$ cat src/rtl/hazard_sched_unit_pkg.sv
// Shared types for the pipeline hazard/sequencing controller:
// scoreboard entry layout and EX forwarding-select encodings.
package hazard_sched_unit_pkg;

  localparam int REG_AW = 5;

  localparam logic [1:0] FWD_RF  = 2'b00;
  localparam logic [1:0] FWD_MEM = 2'b10;
  localparam logic [1:0] FWD_WB  = 2'b01;

  typedef struct packed {
    logic [REG_AW-1:0] rs1;
    logic [REG_AW-1:0] rs2;
    logic [REG_AW-1:0] rd;
    logic              regwrite;
    logic              memread;
  } sb_entry_t;

  // x0 is hardwired, so a write to it never produces a hazard.
  function automatic logic rd_hit(
    input logic              we,
    input logic [REG_AW-1:0] rd,
    input logic [REG_AW-1:0] src
  );
    return we && (rd != '0) && (rd == src);
  endfunction

endpackage

$ cat src/rtl/hazard_sched_unit_fwd_select.sv
// EX operand forwarding select: one source register compared
// against the EX/MEM and MEM/WB scoreboard entries.
module hazard_sched_unit_fwd_select
  import hazard_sched_unit_pkg::*;
(
  input  logic [REG_AW-1:0] src,
  input  logic [REG_AW-1:0] mem_rd,
  input  logic              mem_we,
  input  logic [REG_AW-1:0] wb_rd,
  input  logic              wb_we,
  output logic [1:0]        sel
);

  logic hit_mem;
  logic hit_wb;

  // The younger result (EX/MEM) shadows the older one.
  assign hit_mem = rd_hit(mem_we, mem_rd, src);
  assign hit_wb  = rd_hit(wb_we, wb_rd, src) & ~hit_mem;

  always_comb begin
    sel = FWD_RF;
    unique case (1'b1)
      hit_mem: sel = FWD_MEM;
      hit_wb:  sel = FWD_WB;
      default: sel = FWD_RF;
    endcase
  end

endmodule

$ cat src/rtl/hazard_sched_unit.sv
// Pipeline sequencing controller: shadow scoreboard of ID/EX,
// EX/MEM, MEM/WB tags driving stalls, flushes and forwarding.
module hazard_sched_unit #(
  parameter int REG_AW = hazard_sched_unit_pkg::REG_AW,
  parameter int CNT_W  = 16
) (
  input  logic              clk,
  input  logic              reset,
  input  logic [REG_AW-1:0] id_rs1,
  input  logic [REG_AW-1:0] id_rs2,
  input  logic [REG_AW-1:0] id_rd,
  input  logic              id_uses_rs1,
  input  logic              id_uses_rs2,
  input  logic              id_regwrite,
  input  logic              id_memread,
  input  logic              ex_redirect,
  input  logic              mem_busy,
  output logic              pc_write,
  output logic              ifid_write,
  output logic              ifid_flush,
  output logic              idex_bubble,
  output logic [1:0]        fwd_a,
  output logic [1:0]        fwd_b,
  output logic [CNT_W-1:0]  stall_cnt,
  output logic [CNT_W-1:0]  flush_cnt
);

  import hazard_sched_unit_pkg::*;

  sb_entry_t ex_q;
  sb_entry_t mem_q;
  sb_entry_t wb_q;
  sb_entry_t id_e;

  logic freeze;
  logic redirect;
  logic loaduse;
  logic stall;
  logic hit1;
  logic hit2;
  logic wb_unused;

  assign id_e = '{
    rs1:      id_rs1,
    rs2:      id_rs2,
    rd:       id_rd,
    regwrite: id_regwrite,
    memread:  id_memread
  };

  assign hit1 = id_uses_rs1
              & rd_hit(ex_q.memread, ex_q.rd, id_rs1);
  assign hit2 = id_uses_rs2
              & rd_hit(ex_q.memread, ex_q.rd, id_rs2);

  assign loaduse  = hit1 | hit2;
  assign freeze   = mem_busy;
  // A redirect squashes the ID instruction, so it also kills the stall.
  assign redirect = ex_redirect & ~freeze;
  assign stall    = loaduse & ~freeze & ~ex_redirect;

  always_comb begin
    pc_write    = 1'b1;
    ifid_write  = 1'b1;
    ifid_flush  = 1'b0;
    idex_bubble = 1'b0;
    unique case (1'b1)
      freeze: begin
        pc_write   = 1'b0;
        ifid_write = 1'b0;
      end
      redirect: begin
        ifid_flush  = 1'b1;
        idex_bubble = 1'b1;
      end
      stall: begin
        pc_write    = 1'b0;
        ifid_write  = 1'b0;
        idex_bubble = 1'b1;
      end
      default: ;
    endcase
  end

  always_ff @(posedge clk or posedge reset) begin
    if (reset) begin
      ex_q  <= '0;
      mem_q <= '0;
      wb_q  <= '0;
    end else if (!freeze) begin
      wb_q  <= mem_q;
      mem_q <= ex_q;
      ex_q  <= idex_bubble ? sb_entry_t'('0) : id_e;
    end
  end

  always_ff @(posedge clk or posedge reset) begin
    if (reset) begin
      stall_cnt <= '0;
      flush_cnt <= '0;
    end else begin
      if (freeze | stall) begin
        stall_cnt <= stall_cnt + 1'b1;
      end
      if (redirect) begin
        flush_cnt <= flush_cnt + 1'b1;
      end
    end
  end

  hazard_sched_unit_fwd_select u_fwd_a (
    .src    (ex_q.rs1),
    .mem_rd (mem_q.rd),
    .mem_we (mem_q.regwrite),
    .wb_rd  (wb_q.rd),
    .wb_we  (wb_q.regwrite),
    .sel    (fwd_a)
  );

  hazard_sched_unit_fwd_select u_fwd_b (
    .src    (ex_q.rs2),
    .mem_rd (mem_q.rd),
    .mem_we (mem_q.regwrite),
    .wb_rd  (wb_q.rd),
    .wb_we  (wb_q.regwrite),
    .sel    (fwd_b)
  );

  // wb keeps the full entry so the retiring tags stay observable.
  assign wb_unused = ^{wb_q.rs1, wb_q.rs2, wb_q.memread};

endmodule
$ cat config.mk
export PLATFORM = ihp-sg13g2
export DESIGN_NAME = hazard_sched_unit
export DESIGN_NICKNAME = d
export VERILOG_FILES = /design/src/rtl/hazard_sched_unit_pkg.sv /design/src/rtl/hazard_sched_unit_fwd_select.sv /design/src/rtl/hazard_sched_unit.sv
export SDC_FILE = /design/constraint.sdc
export NUM_CORES = 1
export LEC_CHECK = 0
export ABC_CLOCK_PERIOD_IN_PS = 3000
export BUFFER_PORTS_ARGS = -buffer_cell sg13g2_buf_2
export CAP_MARGIN = 20
export CELL_PAD_IN_SITES_DETAIL_PLACEMENT = 0
export CELL_PAD_IN_SITES_GLOBAL_PLACEMENT = 2
export CORE_MARGIN = 22
export CORE_UTILIZATION = 40
export DETAILED_ROUTE_END_ITERATION = 10
export PLACE_DENSITY_LB_ADDON = 0.1
export SYNTH_ARGS = -nofsm -noshare
export SYNTH_HDL_FRONTEND = slang
export SYNTH_HIERARCHICAL = 1
export SYNTH_SLANG_ARGS = --single-unit
$ cat constraint.sdc
create_clock -name clk -period 3 [get_ports clk]
set_input_delay 0.15 -clock clk [delete_from_list [all_inputs] [get_ports clk]]
set_output_delay 0.15 -clock clk [all_outputs]
set_load 0.02 [all_outputs]
# Word-level counts from Yosys, hierarchy flattened
# Cells that the tools add are included.
word_totals:
  wordCells: 52
  latchBits: 0
  memories: 0
  ff_bits: 61
  input_bits: 23
  rom_bits: 0
  out_inout_bits: 40
  ramBits: 0
op_classes:
  n_mux: 6
  n_bitwise: 13
  magnitude_cmp: 0
  eq_ne: 6
  reduce_logical: 14
  div_mod_pow: 0
  multipliers: 0
  n_shift: 0
  n_addsub: 2
op_table:
  columns: ["operator", "n"]
  rows:
  - ["adder 16 x 1 -> 16 bit (second input constant)", 2]
  - ["equality test 5 bit", 6]
  - ["2-to-1 mux 17 bit", 1]
  - ["nonzero test 5 bit", 3]
  - ["logical AND 1 bit", 9]
  - ["case mux 2 bit (2 select lines)", 2]
  - ["AND 1 bit", 7]
  - ["NOT 1 bit", 4]
  - ["OR reduction 2 bit", 2]
  - ["2-to-1 mux 1 bit", 3]
  - ["bitwise OR 1 bit", 2]

# Longest topological paths before layout
# Gate-level depths: netlist of the first run.
logic_depth:
  depth_word: 10
  mapped_depth: 8
  mapped_depth_nobuf: 6

# Modules after synthesis
# The synthesis of the first run kept the hierarchy.
modules_own_cells:
  columns: ["mod", "cells_each", "area_per_inst_um2", "instances", "seq_area_each_um2"]
  rows:
  - ["hazard_sched_unit", 220, 4884.3, 1, 2988.3]
  - ["hazard_sched_unit_fwd_select", 20, 257.6, 2, 0.0]

# Least setup slack after synthesis of the first run
# No wires, ideal clock.
synth_timing:
  kind: "reg-to-output"
  from: "register ex_q[2] (netlist name)"
  to: "output pc_write"
  arrival_ns: 1.082
  required_ns: 2.850
  path_stages_with_launch: 9
  n_path_buf: 3
  setup_slack_ns: 1.768
  cell_sequence: "dfrbpq_1 -> xor2_1 -> nor4_1 -> a22oi_1 -> o21ai_1 -> buf_2 -> buf_8 -> inv_1 -> buf_1"
synth_via:
  elab_chain_len: 9
  word_cells_on_any_way: 13
  classes_between: "eq/ne: 2; mux: 1; bitwise: 5; reduce/logical: 5"
synth_lines:
  columns: ["item", "line_no", "source"]
  rows:
  - ["from (decl)", "hazard_sched_unit.sv:30", "sb_entry_t ex_q;"]
  - ["from (signal assigned)", "hazard_sched_unit.sv:93", "ex_q <= idex_bubble ? sb_entry_t'('0) : id_e;"]
  - ["nonzero test 5 bit", "hazard_sched_unit_pkg.sv:25", "return we && (rd != '0) && (rd == src);"]
  - ["logical AND 1 bit (2 in a row)", "hazard_sched_unit_pkg.sv:25", null]
  - ["AND 1 bit, on equally long branches", "hazard_sched_unit.sv:52, hazard_sched_unit.sv:54", null]
  - ["bitwise OR 1 bit (*)", "hazard_sched_unit.sv:56", "assign loaduse = hit1 | hit2;"]
  - ["AND 1 bit (*) (2 in a row)", "hazard_sched_unit.sv:60", "assign stall = loaduse & ~freeze & ~ex_redirect;"]
  - ["OR reduction 2 bit (no source line) (*)", null, null]
  - ["2-to-1 mux 1 bit (*)", null, null]
  - ["to (decl)", "hazard_sched_unit.sv:18", "output logic pc_write,"]
# Mark *: on every way between the ends. The rest lies on a longest branch, timed or not.

# Worst setup path in the final report of the first run
layout_timing:
  from: "input id_rs2[0]"
  to: "output pc_write"
layout_via:
  elab_chain_len: 8
layout_lines:
  columns: ["item", "line_no", "source"]
  rows:
  - ["from (decl)", "hazard_sched_unit.sv:10", "input logic [REG_AW-1:0] id_rs2,"]
  - ["equality test 5 bit", "hazard_sched_unit_pkg.sv:25", null]
  - ["logical AND 1 bit", "hazard_sched_unit_pkg.sv:25", null]
  - ["AND 1 bit", "hazard_sched_unit.sv:54", "& rd_hit(ex_q.memread, ex_q.rd, id_rs2);"]
  - ["bitwise OR 1 bit", "hazard_sched_unit.sv:56", null]
  - ["AND 1 bit (2 in a row)", "hazard_sched_unit.sv:60", null]
  - ["OR reduction 2 bit (no source line)", null, null]
  - ["2-to-1 mux 1 bit", "hazard_sched_unit.sv:67", "unique case (1'b1)"]
# No other way between the ends.

==> flow_summary.toml, run 1 <==
[worst_setup_path]
required_ns = 2.85
worstRegToRegCells = 8
startpoint_type = "primary input"
cp_num_buf_inv = 5
crit_family = "buffers and inverters"
critPathMaxStageDelay_ns = 0.36
cp_max_fo = 6
cp_common_cell = "buf_2"
worst-path-stages = 9
criticalPathCategory = "primary input to output pin"
slowest_stage = "dlygate4sd3_1"
path_cells = "dlygate4sd3_1 -> buf_2 -> xor2_1 -> nor4_1 -> a22oi_1 -> o21ai_1 -> buf_1 -> inv_1 -> buf_2"
critPathCaptureType = "output pin"
worst_ep_arrival_time_ns = 1.57

[place]
finalWeightedCongestion = 0.5200
place_inst = 332
dpl.hpwl_um = 7611
port_buffers = 62
place_area_um2 = 5998

[yosys]
synth_seq_cells = 61
synthTopCellsByArea = "dfrbpq_1 (55%), xnor2_1 (7.8%), xor2_1 (7.8%)"
netlist_area_um2 = 5400
yosysTopAreaCellShare = 0.5534
yosys.area_share.simple = 0.1744
synth_compound_area_frac = 0.05208
synth_cell_types = 29
synthesis.nets = 283
synth_comb_area_leader = "simple AND/OR/NAND/NOR gates"
synth_mux_area_frac = 0.04032
synth_area_per_cell_um2 = 20.77
synthCells = 260
ys_warn_count = 5
seq_area_frac_synth = 0.5534
synth-xor-area-share = 0.1559
synth_area_leader_cell = "dfrbpq_1"

[detailed_routing]
num_vias = 2075
dr.pass1.iters = 4
drc_errors = 0
wl_metal3_um = 4585
wl_metal2_um = 5192
drt_iter0_drc = 66
routed_via_density = 5.780
wl_metal4_um = 11
wirelength_um = 9789
wl_per_cell_um = 27.27
ant_nets = 0

[run_status]
status = "finished with violations"
violations = "max-fanout violations"

[floorplan]
fp-row-count = 30
taps = 0
initial_utilization = 0.4116
fp.dieW_um = 160.2
die_h_um = 160.2
io_pins = 63
fp.coreArea_um2 = 13120
dieArea_um2 = 25660

[sta]
post-route-period-util = 0.5731
hold_violations = 0
maxSlewHeadroom = 0.9065
drv_fanout = 1
skew_ns = 0.003876
fmaxAchievable_mhz = 581.6
slew_viol_final = 0
fin_crit_ns = 1.719
rsz0062_at_grt = "no"
setup_viol = 0
fin_setup_tns_ns = 0
tightestPinTransition_ns = 0.2345

[clock_network]
cts-root-buf = "buf_4"
cts.sinks = 61
clockBufferDepth = 2
cts_buffers = 17
clk_latency_ns = 0.33
cts_tree = "done"
postCtsSetupRepairBufs = 0
clkTransAtPathRegs_ns = 0.03
htree_levels = 4
postCtsResizedCells = 0

[hold_path]
worstHoldPathType = "primary input to flip-flop"
whs_path_depth = 2

[grt]
grt_max_degree = 17
overflow = 0
antenna_found_initial = 0
grt_pass1_wl_um = 15290
track_usage = 0.05420
grt_pass1_vias = 2261

[cells_and_area]
fin_area_um2 = 6521
drive_gt1_frac = 0.2479
nets = 381
layout.cells.non_filler = 359
diodes = 0
syn_to_final_growth_pct = 20.77

[power_and_ir_drop]
leakagePower_uw = 0.4470
vdd_drop_max_uv = 5225
power_density_nw_per_um2 = 351.2

[run]
cap_violations = 0
[cells in the final DEF, fill, tap and decap left out, types with 2 or more instances in the layout]
master and instances:
and2_1 25, inv_1 8, or2_1 3, nor3_1 6, nor4_1 4, xnor2_1 29, o21ai_1 4, nand3_1 11
nand2_1 9, nor4_2 2, buf_2 62, buf_8 16, dlygate4sd3_1 7, and4_1 6, mux2_1 12, a21o_1 17
a21oi_1 2, and3_1 2, nor3_2 5, nor2_1 4, nand4_1 9, dfrbpq_1 61, xor2_1 29, buf_1 19
[synthesized netlist by cell type]
cell       n
and2_1    25
nor3_2     5
nand2_1    9
nor4_1     4
buf_8      2
and3_1     2
a21o_1    17
nand4_1    9
mux2_1    12
dfrbpq_1  61
nand2b_1   1
and3_2     1
buf_1      5
nor4_2     2
a21oi_1    2
and2_2     1
inv_1      5
xnor2_1   29
nor3_1     6
or4_1      1
and4_1     6
a22oi_1    1
nor2b_2    1
o21ai_1    4
or2_1      3
buf_2      2
nand3_1   11
xor2_1    29
nor2_1     4
[flip-flops by register name, summed over array words and instances (netlist names)]
signal / flops
ex_q: 17
flush_cnt: 16
stall_cnt: 16
mem_q: 6
wb_q: 6
[area by class of cell]
class                      count  area (um2)
timing repair buffer          88       814.7
clock inverter                 3       16.33
fill                         775        6597
multi-input combinational    185        2283
sequential                    61        2988
clock buffer                  17       391.9
inverter                       5       27.22
[layer usage]
metal	part of all wire	track usage	vias up
Metal1	-	-	1144
Metal2	0.53	0.1300	927
Metal3	0.47	0.09111	4
Metal4	0.0011	0	0
Metal5	0	0	-
[worst register-to-register path: stages, from the launching register on]
cell,delay (ns)
dfrbpq_1,0.22
xor2_1,0.12
nor4_1,0.17
a22oi_1,0.14
o21ai_1,0.23
buf_1,0.18
buf_1,0.19
nand4_1,0.16
xnor2_1,0.11
[report_power, final]
part	internal [uW]	switching, uW	total [uW]
combinational	155	155	311
sequential	1260	90.1	1350
clock	404	229	633
total	1810	475	2290
[what timing repair did]
action,in CTS,in global routing
endpoints found under the hold margin,6,1
setup endpoints to repair,0,0
hold buffers,6,1
[cell families after synthesis]
group | after synthesis
XOR/XNOR | 58
AND/OR/NAND/NOR | 91
multiplexers | 12
AO/OA/AOI/OAI | 24
flip-flops | 61
buffers and inverters | 14
[metrics by stage]
step	setup WS (ns)	util	total power, uW	hold WS [ns]
CTS	1.282	0.4959	2310	0.004862
floorplan	1.572	-	1536	0.2742
global route	1.138	0.4971	2378	0.001316
global placement	1.407	0.4573	1668	0.2674
detailed placement	1.367	0.4573	1669	0.2794
finish	1.281	0.4971	2290	0.01996
[final timing paths]
path | from | slack [ns] | to
max | id_rs2[0] | 1.28 | pc_write
min | id_rs1[2] | 0.02 | ex_q[14]
max reg2reg | ex_q[2] | 1.36 | stall_cnt[14]
min reg2reg | flush_cnt[8] | 0.28 | flush_cnt[8]
max in group asynchronous | reset | 2.23 | ex_q[6]
min in group asynchronous | reset | 0.15 | flush_cnt[3]
Power figures use the tool's default switching activity.
==> inputs of run 2 (changes only) <==
--- a/config.mk
+++ b/config.mk
@@ -5,13 +5,14 @@
 export SDC_FILE = /design/constraint.sdc
 export NUM_CORES = 1
 export LEC_CHECK = 0
-export ABC_CLOCK_PERIOD_IN_PS = 3000
+export ABC_AREA = 1
+export ABC_CLOCK_PERIOD_IN_PS = 1700
 export BUFFER_PORTS_ARGS = -buffer_cell sg13g2_buf_2
 export CAP_MARGIN = 20
 export CELL_PAD_IN_SITES_DETAIL_PLACEMENT = 0
 export CELL_PAD_IN_SITES_GLOBAL_PLACEMENT = 2
 export CORE_MARGIN = 22
-export CORE_UTILIZATION = 40
+export CORE_UTILIZATION = 36
 export DETAILED_ROUTE_END_ITERATION = 10
 export PLACE_DENSITY_LB_ADDON = 0.1
 export SYNTH_ARGS = -nofsm -noshare
==> constraint.sdc (replaced) <==
create_clock -name clk -period 1.7 [get_ports clk]
set_input_delay 0.085 -clock clk [delete_from_list [all_inputs] [get_ports clk]]
set_output_delay 0.085 -clock clk [all_outputs]
set_load 0.02 [all_outputs]
==> run 2 against run 1 <==
The flow still finishes with violations (max-fanout violations). Clock skew increased by 0.0069 ns. Flip-flop and latch count unchanged. Utilization decreased by 3.4 points. Worst hold slack improved by 0.021 ns. Power increased by 83%. Synthesized cell count increased by 34%. Largest cell class unchanged.
==> flow_summary.toml, run 2 <==
[clock_network]
clkTransAtPathRegs_ns = 0.03
cts_tree = "done"
cts_buffers = 17
cts.sinks = 61
clk_latency_ns = 0.33
cts-root-buf = "buf_4"
htree_levels = 4
clockBufferDepth = 2

[detailed_routing]
num_vias = 2436
routed_via_density = 5.284
wl_metal4_um = 11
wl_per_cell_um = 24.14
drc_errors = 0
wl_metal3_um = 4948
dr.pass1.iters = 4
drt_iter0_drc = 64
ant_nets = 0
wirelength_um = 11130
wl_metal2_um = 6170

[floorplan]
initial_utilization = 0.3725
die_h_um = 169.0
fp.coreArea_um2 = 15100
io_pins = 63
dieArea_um2 = 28550
fp-row-count = 32
taps = 0
fp.dieW_um = 169.0

[cells_and_area]
drive_gt1_frac = 0.2169
fillers = 924
final_common_cell = "nand2_1"
most-common-layout-cells = "nand2_1 (65), buf_2 (64), dfrbpq_1 (61), inv_1 (50), xnor2_1 (31)"
largest_reg_flops = 17
postLayoutCoreUtil = 0.4635
diodes = 0
fin_area_um2 = 6996
nets = 483
seq_area_um2 = 2988
multiInputGateArea_um2 = 2301
largestRegisters = "ex_q x17, flush_cnt x16, stall_cnt x16"
top_register = "ex_q"
syn_to_final_growth_pct = 24.43

[yosys]
synth_mux_area_frac = 0.02904
synthCells = 348
synthesis.nets = 371
synth_comb_area_leader = "simple AND/OR/NAND/NOR gates"
synth_cell_types = 22
synth_area_per_cell_um2 = 16.16
netlist_area_um2 = 5623
synthMostInstantiatedCell = "nand2_1"
synth-xor-area-share = 0.1187
synth_seq_cells = 61
ys_warn_count = 5
yosys.area_share.simple = 0.1949
ys.flop_type = "dfrbpq_1"
synth_area_leader_cell = "dfrbpq_1"
seq_area_frac_synth = 0.5315
synthTopCellsByArea = "dfrbpq_1 (53%), nand2_1 (8.8%), xnor2_1 (8.0%)"
yosys-top-cells-count = "nand2_1 (68), dfrbpq_1 (61), inv_1 (48), xnor2_1 (31), nor2_1 (25)"
yosysTopAreaCellShare = 0.5315
synth_compound_area_frac = 0.06454

[sta]
post-route-period-util = 0.8856
tightestPinTransition_ns = 0.2290
rsz0062_at_grt = "no"
skew_ns = 0.01079
worst_hold_slack_ns = 0.04120
setup_viol = 0
fin_crit_ns = 1.506
maxSlewHeadroom = 0.9087
drv_fanout = 1
hold_violations = 0
slew_viol_final = 0
fin_setup_tns_ns = 0
fmaxAchievable_mhz = 664.2

[hold_path]
holdPathEnd = "flush_cnt[0]"
whs_path_depth = 3
worstHoldPathType = "primary input to flip-flop"
min_from = "ex_redirect"

[grt]
overflow = 0
grt_max_degree = 17
antenna_found_initial = 0
grt_pass1_vias = 2672
track_usage = 0.05579
grt_pass1_wl_um = 17590

[place]
place_area_um2 = 6258
port_buffers = 62
dpl.hpwl_um = 8786
finalWeightedCongestion = 0.5114

[worst_setup_path]
required_ns = 1.62
criticalPathCategory = "primary input to output pin"
cp_max_fo = 8
rr_endpoint = "ex_q[11]"
worstRegToRegCells = 11
critPathCaptureType = "output pin"
r2r_slack_ns = 0.20
timing.rr.start = "ex_q[6]"
startpoint_type = "primary input"
worst_ep_arrival_time_ns = 1.42

[power_and_ir_drop]
leakagePower_uw = 0.5427
vdd_drop_max_uv = 8955
power_density_nw_per_um2 = 599.6

[run]
cap_violations = 0

[run_status]
violations = "max-fanout violations"
status = "finished with violations"
run 2: cell types whose count changed in the layout (fill, tap and decap cells not counted), sizes merged, moves of 6 or more:
cell / change
a21o: -17
a21oi: +15
and2: -26
and4: -6
dlygate4sd3: +12
inv: +45
nand2: +62
nor2: +27
nor4: -6
o21ai: +19
xor2: -14
run 2: timing repair:
| action | 4_1_cts | 5_1_grt |
|---|---|---|
| cloned | 0 | 0 |
| setup buffers | 0 | 0 |
| hold buffers | 19 | 0 |
| gates resized for setup | 1 | 5 |
| hold endpoints to repair | 18 | 0 |
| setup endpoints to repair | 2 | 3 |
run 2: worst max-delay path by stage:
stage                 startpoint             to  slack, ns  depth (start not counted)
detailed placement  flush_cnt[0]  flush_cnt[15]       0.21                          9
CTS                      ex_q[4]       pc_write       0.01                         11
floorplan                  reset        ex_q[0]       0.34                          1
global route             ex_q[6]     ifid_write      0.008                         11
finish                  mem_busy       pc_write       0.19                         10
global placement    flush_cnt[0]  flush_cnt[15]       0.24                          9
run 2: worst max-delay path, cell delays in order:
cell and delay (ns):
dlygate4sd3_1 0.36, buf_2 0.12, nor2_1 0.18, nand2_1 0.09, a21oi_1 0.09, nand2_2 0.10
nand2_2 0.08, buf_4 0.13, inv_1 0.07, buf_2 0.11
run 2: stage by stage:
stage | total power, uW | worst slack, ns | cells
after CTS | 4246 | 0.01016 | 461
after global placement | 3066 | 0.2373 | 422
final | 4195 | 0.1945 | 461
after detailed placement | 3068 | 0.2149 | 422
after global routing | 4391 | 0.008487 | 461
after floorplan | 2804 | 0.3367 | 348
run 2: logic make-up (layout without fill, tap and decap cells):
family / Yosys count / count (layout)
xor+xnor: 46 / 46
compound gates: 40 / 40
mux: 9 / 9
simple gates: 135 / 135
flops: 61 / 61
buf+inv: 57 / 170
run 2: layout make-up:
class	instances	share of cell area
clock buffers	17	0.05602
repair buffers	100	0.1460
clock inverters	3	0.002334
multi-input cells	230	0.3288
flip-flops and latches	61	0.4271
inverters	50	0.03968
run 2: metal layers:
layer	vias to the layer above	part of all wire	global-route usage
Metal5	-	0	0
Metal4	0	0.00099	0
Metal3	6	0.44	0.09202
Metal2	1067	0.55	0.1362
Metal1	1363	-	-
run 2: power by group:
part	switching [uW]	internal, uW	total [uW]
Clock	422	712	1130
Combinational	356	309	664
Sequential	152	2240	2400
Total	930	3260	4190
==> inputs of run 3 (changes only) <==
--- a/config.mk
+++ b/config.mk
@@ -11,7 +11,7 @@
 export CAP_MARGIN = 20
 export CELL_PAD_IN_SITES_DETAIL_PLACEMENT = 0
 export CELL_PAD_IN_SITES_GLOBAL_PLACEMENT = 2
-export CORE_MARGIN = 22
+export CORE_MARGIN = 17
 export CORE_UTILIZATION = 36
 export DETAILED_ROUTE_END_ITERATION = 10
 export PLACE_DENSITY_LB_ADDON = 0.1
==> run 3 against run 2 <==
The flow still finishes with violations (max-fanout violations). Wire length is 2.0% lower. Utilization is 0.19 points higher. Non-clock buffer count is 3 higher. Via count is 0.74% higher. Die area is 11% lower. Design area hardly changed. Global-route usage is 0.61 points higher. Cell count is 0.65% higher. Critical path type is now flip-flop to output pin. Critical endpoint unchanged.
==> flow_summary.toml, run 3 (same netlist as run 2, synthesis figures left out) <==
[sta]
fmaxAchievable_mhz = 654.5
fin_crit_ns = 1.528
rsz0062_at_grt = "no"
post-route-period-util = 0.8987
slew_viol_final = 0
maxSlewHeadroom = 0.8944
setup_viol = 0
skew_ns = 0.002906
tightestPinTransition_ns = 0.2648
drv_fanout = 1
hold_violations = 0
fin_setup_tns_ns = 0

[worst_setup_path]
cp_max_fo = 8
timing.rr.start = "flush_cnt[0]"
worstRegToRegCells = 9
r2r_slack_ns = 0.23
rr_endpoint = "flush_cnt[15]"
required_ns = 1.62
startpoint_type = "flip-flop"
criticalPathCategory = "flip-flop to output pin"
critPathCaptureType = "output pin"
worst_ep_arrival_time_ns = 1.44

[power_and_ir_drop]
switching_share = 0.2182
p_switching_uw = 910.9
combPwrFrac = 0.159
power_density_nw_per_um2 = 596.7
p_int_uw = 3264
seqPwrFrac = 0.574
leakagePower_uw = 0.5358
vdd_drop_max_uv = 9015
power_frac_clock = 0.266

[cells_and_area]
most-common-layout-cells = "nand2_1 (68), buf_2 (62), dfrbpq_1 (60), inv_1 (49), xnor2_1 (31)"
largest_reg_flops = 17
top_register = "ex_q"
final_common_cell = "nand2_1"
drive_gt1_frac = 0.2091
syn_to_final_growth_pct = 24.46
fin_area_um2 = 6998
postLayoutCoreUtil = 0.4654
largestRegisters = "ex_q x17, flush_cnt x16, stall_cnt x16"
diodes = 0
nets = 486

[floorplan]
die_h_um = 159.0
io_pins = 63
dieArea_um2 = 25270
fp.dieW_um = 159.0
taps = 0
fp-row-count = 32
initial_utilization = 0.3739
fp.coreArea_um2 = 15040

[run_status]
status = "finished with violations"
violations = "max-fanout violations"

[place]
port_buffers = 62
finalWeightedCongestion = 0.5006
place_area_um2 = 6283
dpl.hpwl_um = 8576

[clock_network]
cts_buffers = 17
cts_tree = "done"
clockBufferDepth = 2
htree_levels = 4
clk_latency_ns = 0.33
cts.sinks = 61
clkTransAtPathRegs_ns = 0.03
postCtsSetupRepairBufs = 0
cts-root-buf = "buf_4"

[detailed_routing]
routed_via_density = 5.289
wl_per_cell_um = 23.52
dr.pass1.iters = 4
num_vias = 2454
ant_nets = 0
wirelength_um = 10910
drc_errors = 0
drt_iter0_drc = 66

[grt]
overflow = 0
grt_pass1_wl_um = 17600
track_usage = 0.06186
grt_pass1_vias = 2696
grt_max_degree = 17
antenna_found_initial = 0

[hold_path]
worstHoldPathType = "primary input to asynchronous set/reset pin"

[run]
cap_violations = 0
==> run 3: how the worst max path moves through the flow <==
stage                            start            end  slack (ns)  cells past startpoint
after global routing           ex_q[2]       pc_write       0.004                      9
final                          ex_q[2]       pc_write        0.17                      9
after floorplan                  reset        ex_q[0]        0.34                      1
after CTS                      ex_q[4]       pc_write        0.02                     11
after detailed placement  flush_cnt[0]  flush_cnt[15]        0.23                      9
after global placement     ex_redirect  flush_cnt[15]        0.30                      9
==> run 3: critical path, stage by stage (launching register included) <==
cell and delay (ns):
dfrbpq_1 0.24, xnor2_1 0.13, nor2b_1 0.14, nand2_1 0.07, nand2_1 0.04, nand2_1 0.10, nand2_1 0.08, buf_4 0.13
inv_1 0.08, buf_2 0.11
==> run 3: power groups by stage <==
stage / Clock [uW] / Combinational [uW] / Sequential, uW
2_1_floorplan: 0 / 330 / 2470
3_3_place_gp: 0 / 650 / 2420
3_5_place_dp: 0 / 653 / 2420
4_1_cts: 1150 / 680 / 2400
5_1_grt: 1210 / 743 / 2430
6_report: 1110 / 665 / 2400
==> run 3: repair_timing <==
item,CTS,global route
hold endpoints to repair,18,0
hold buffers,18,0
setup endpoints to repair,0,2
gates resized for setup,0,5
==> run 3: through the flow <==
step / hold slack [ns] / instances / total power, uW / worst slack, ns
global placement: 0.2610 / 426 / 3069 / 0.3036
global route: 0.02978 / 464 / 4390 / 0.003700
floorplan: 0.1881 / 348 / 2804 / 0.3367
detailed placement: 0.2645 / 426 / 3071 / 0.2277
finish: 0.03671 / 464 / 4176 / 0.1722
CTS: 0.03084 / 464 / 4235 / 0.01792
==> run 3: layout make-up <==
cell class | instances | area, um2
clock buffers | 17 | 391.9
multi-input cells | 230 | 2290
inverters | 50 | 279.4
fillers | 937 | 8040
flip-flops and latches | 61 | 2990
repair buffers | 103 | 1031
clock inverters | 3 | 16.33
==> run 3: layer usage <==
layer / wire [um] / up-vias / GRT usage
Metal5: 0 / - / 0
Metal4: 94 / 0 / 0.001248
Metal3: 4976 / 16 / 0.1043
Metal2: 5840 / 1059 / 0.1469
Metal1: - / 1379 / -
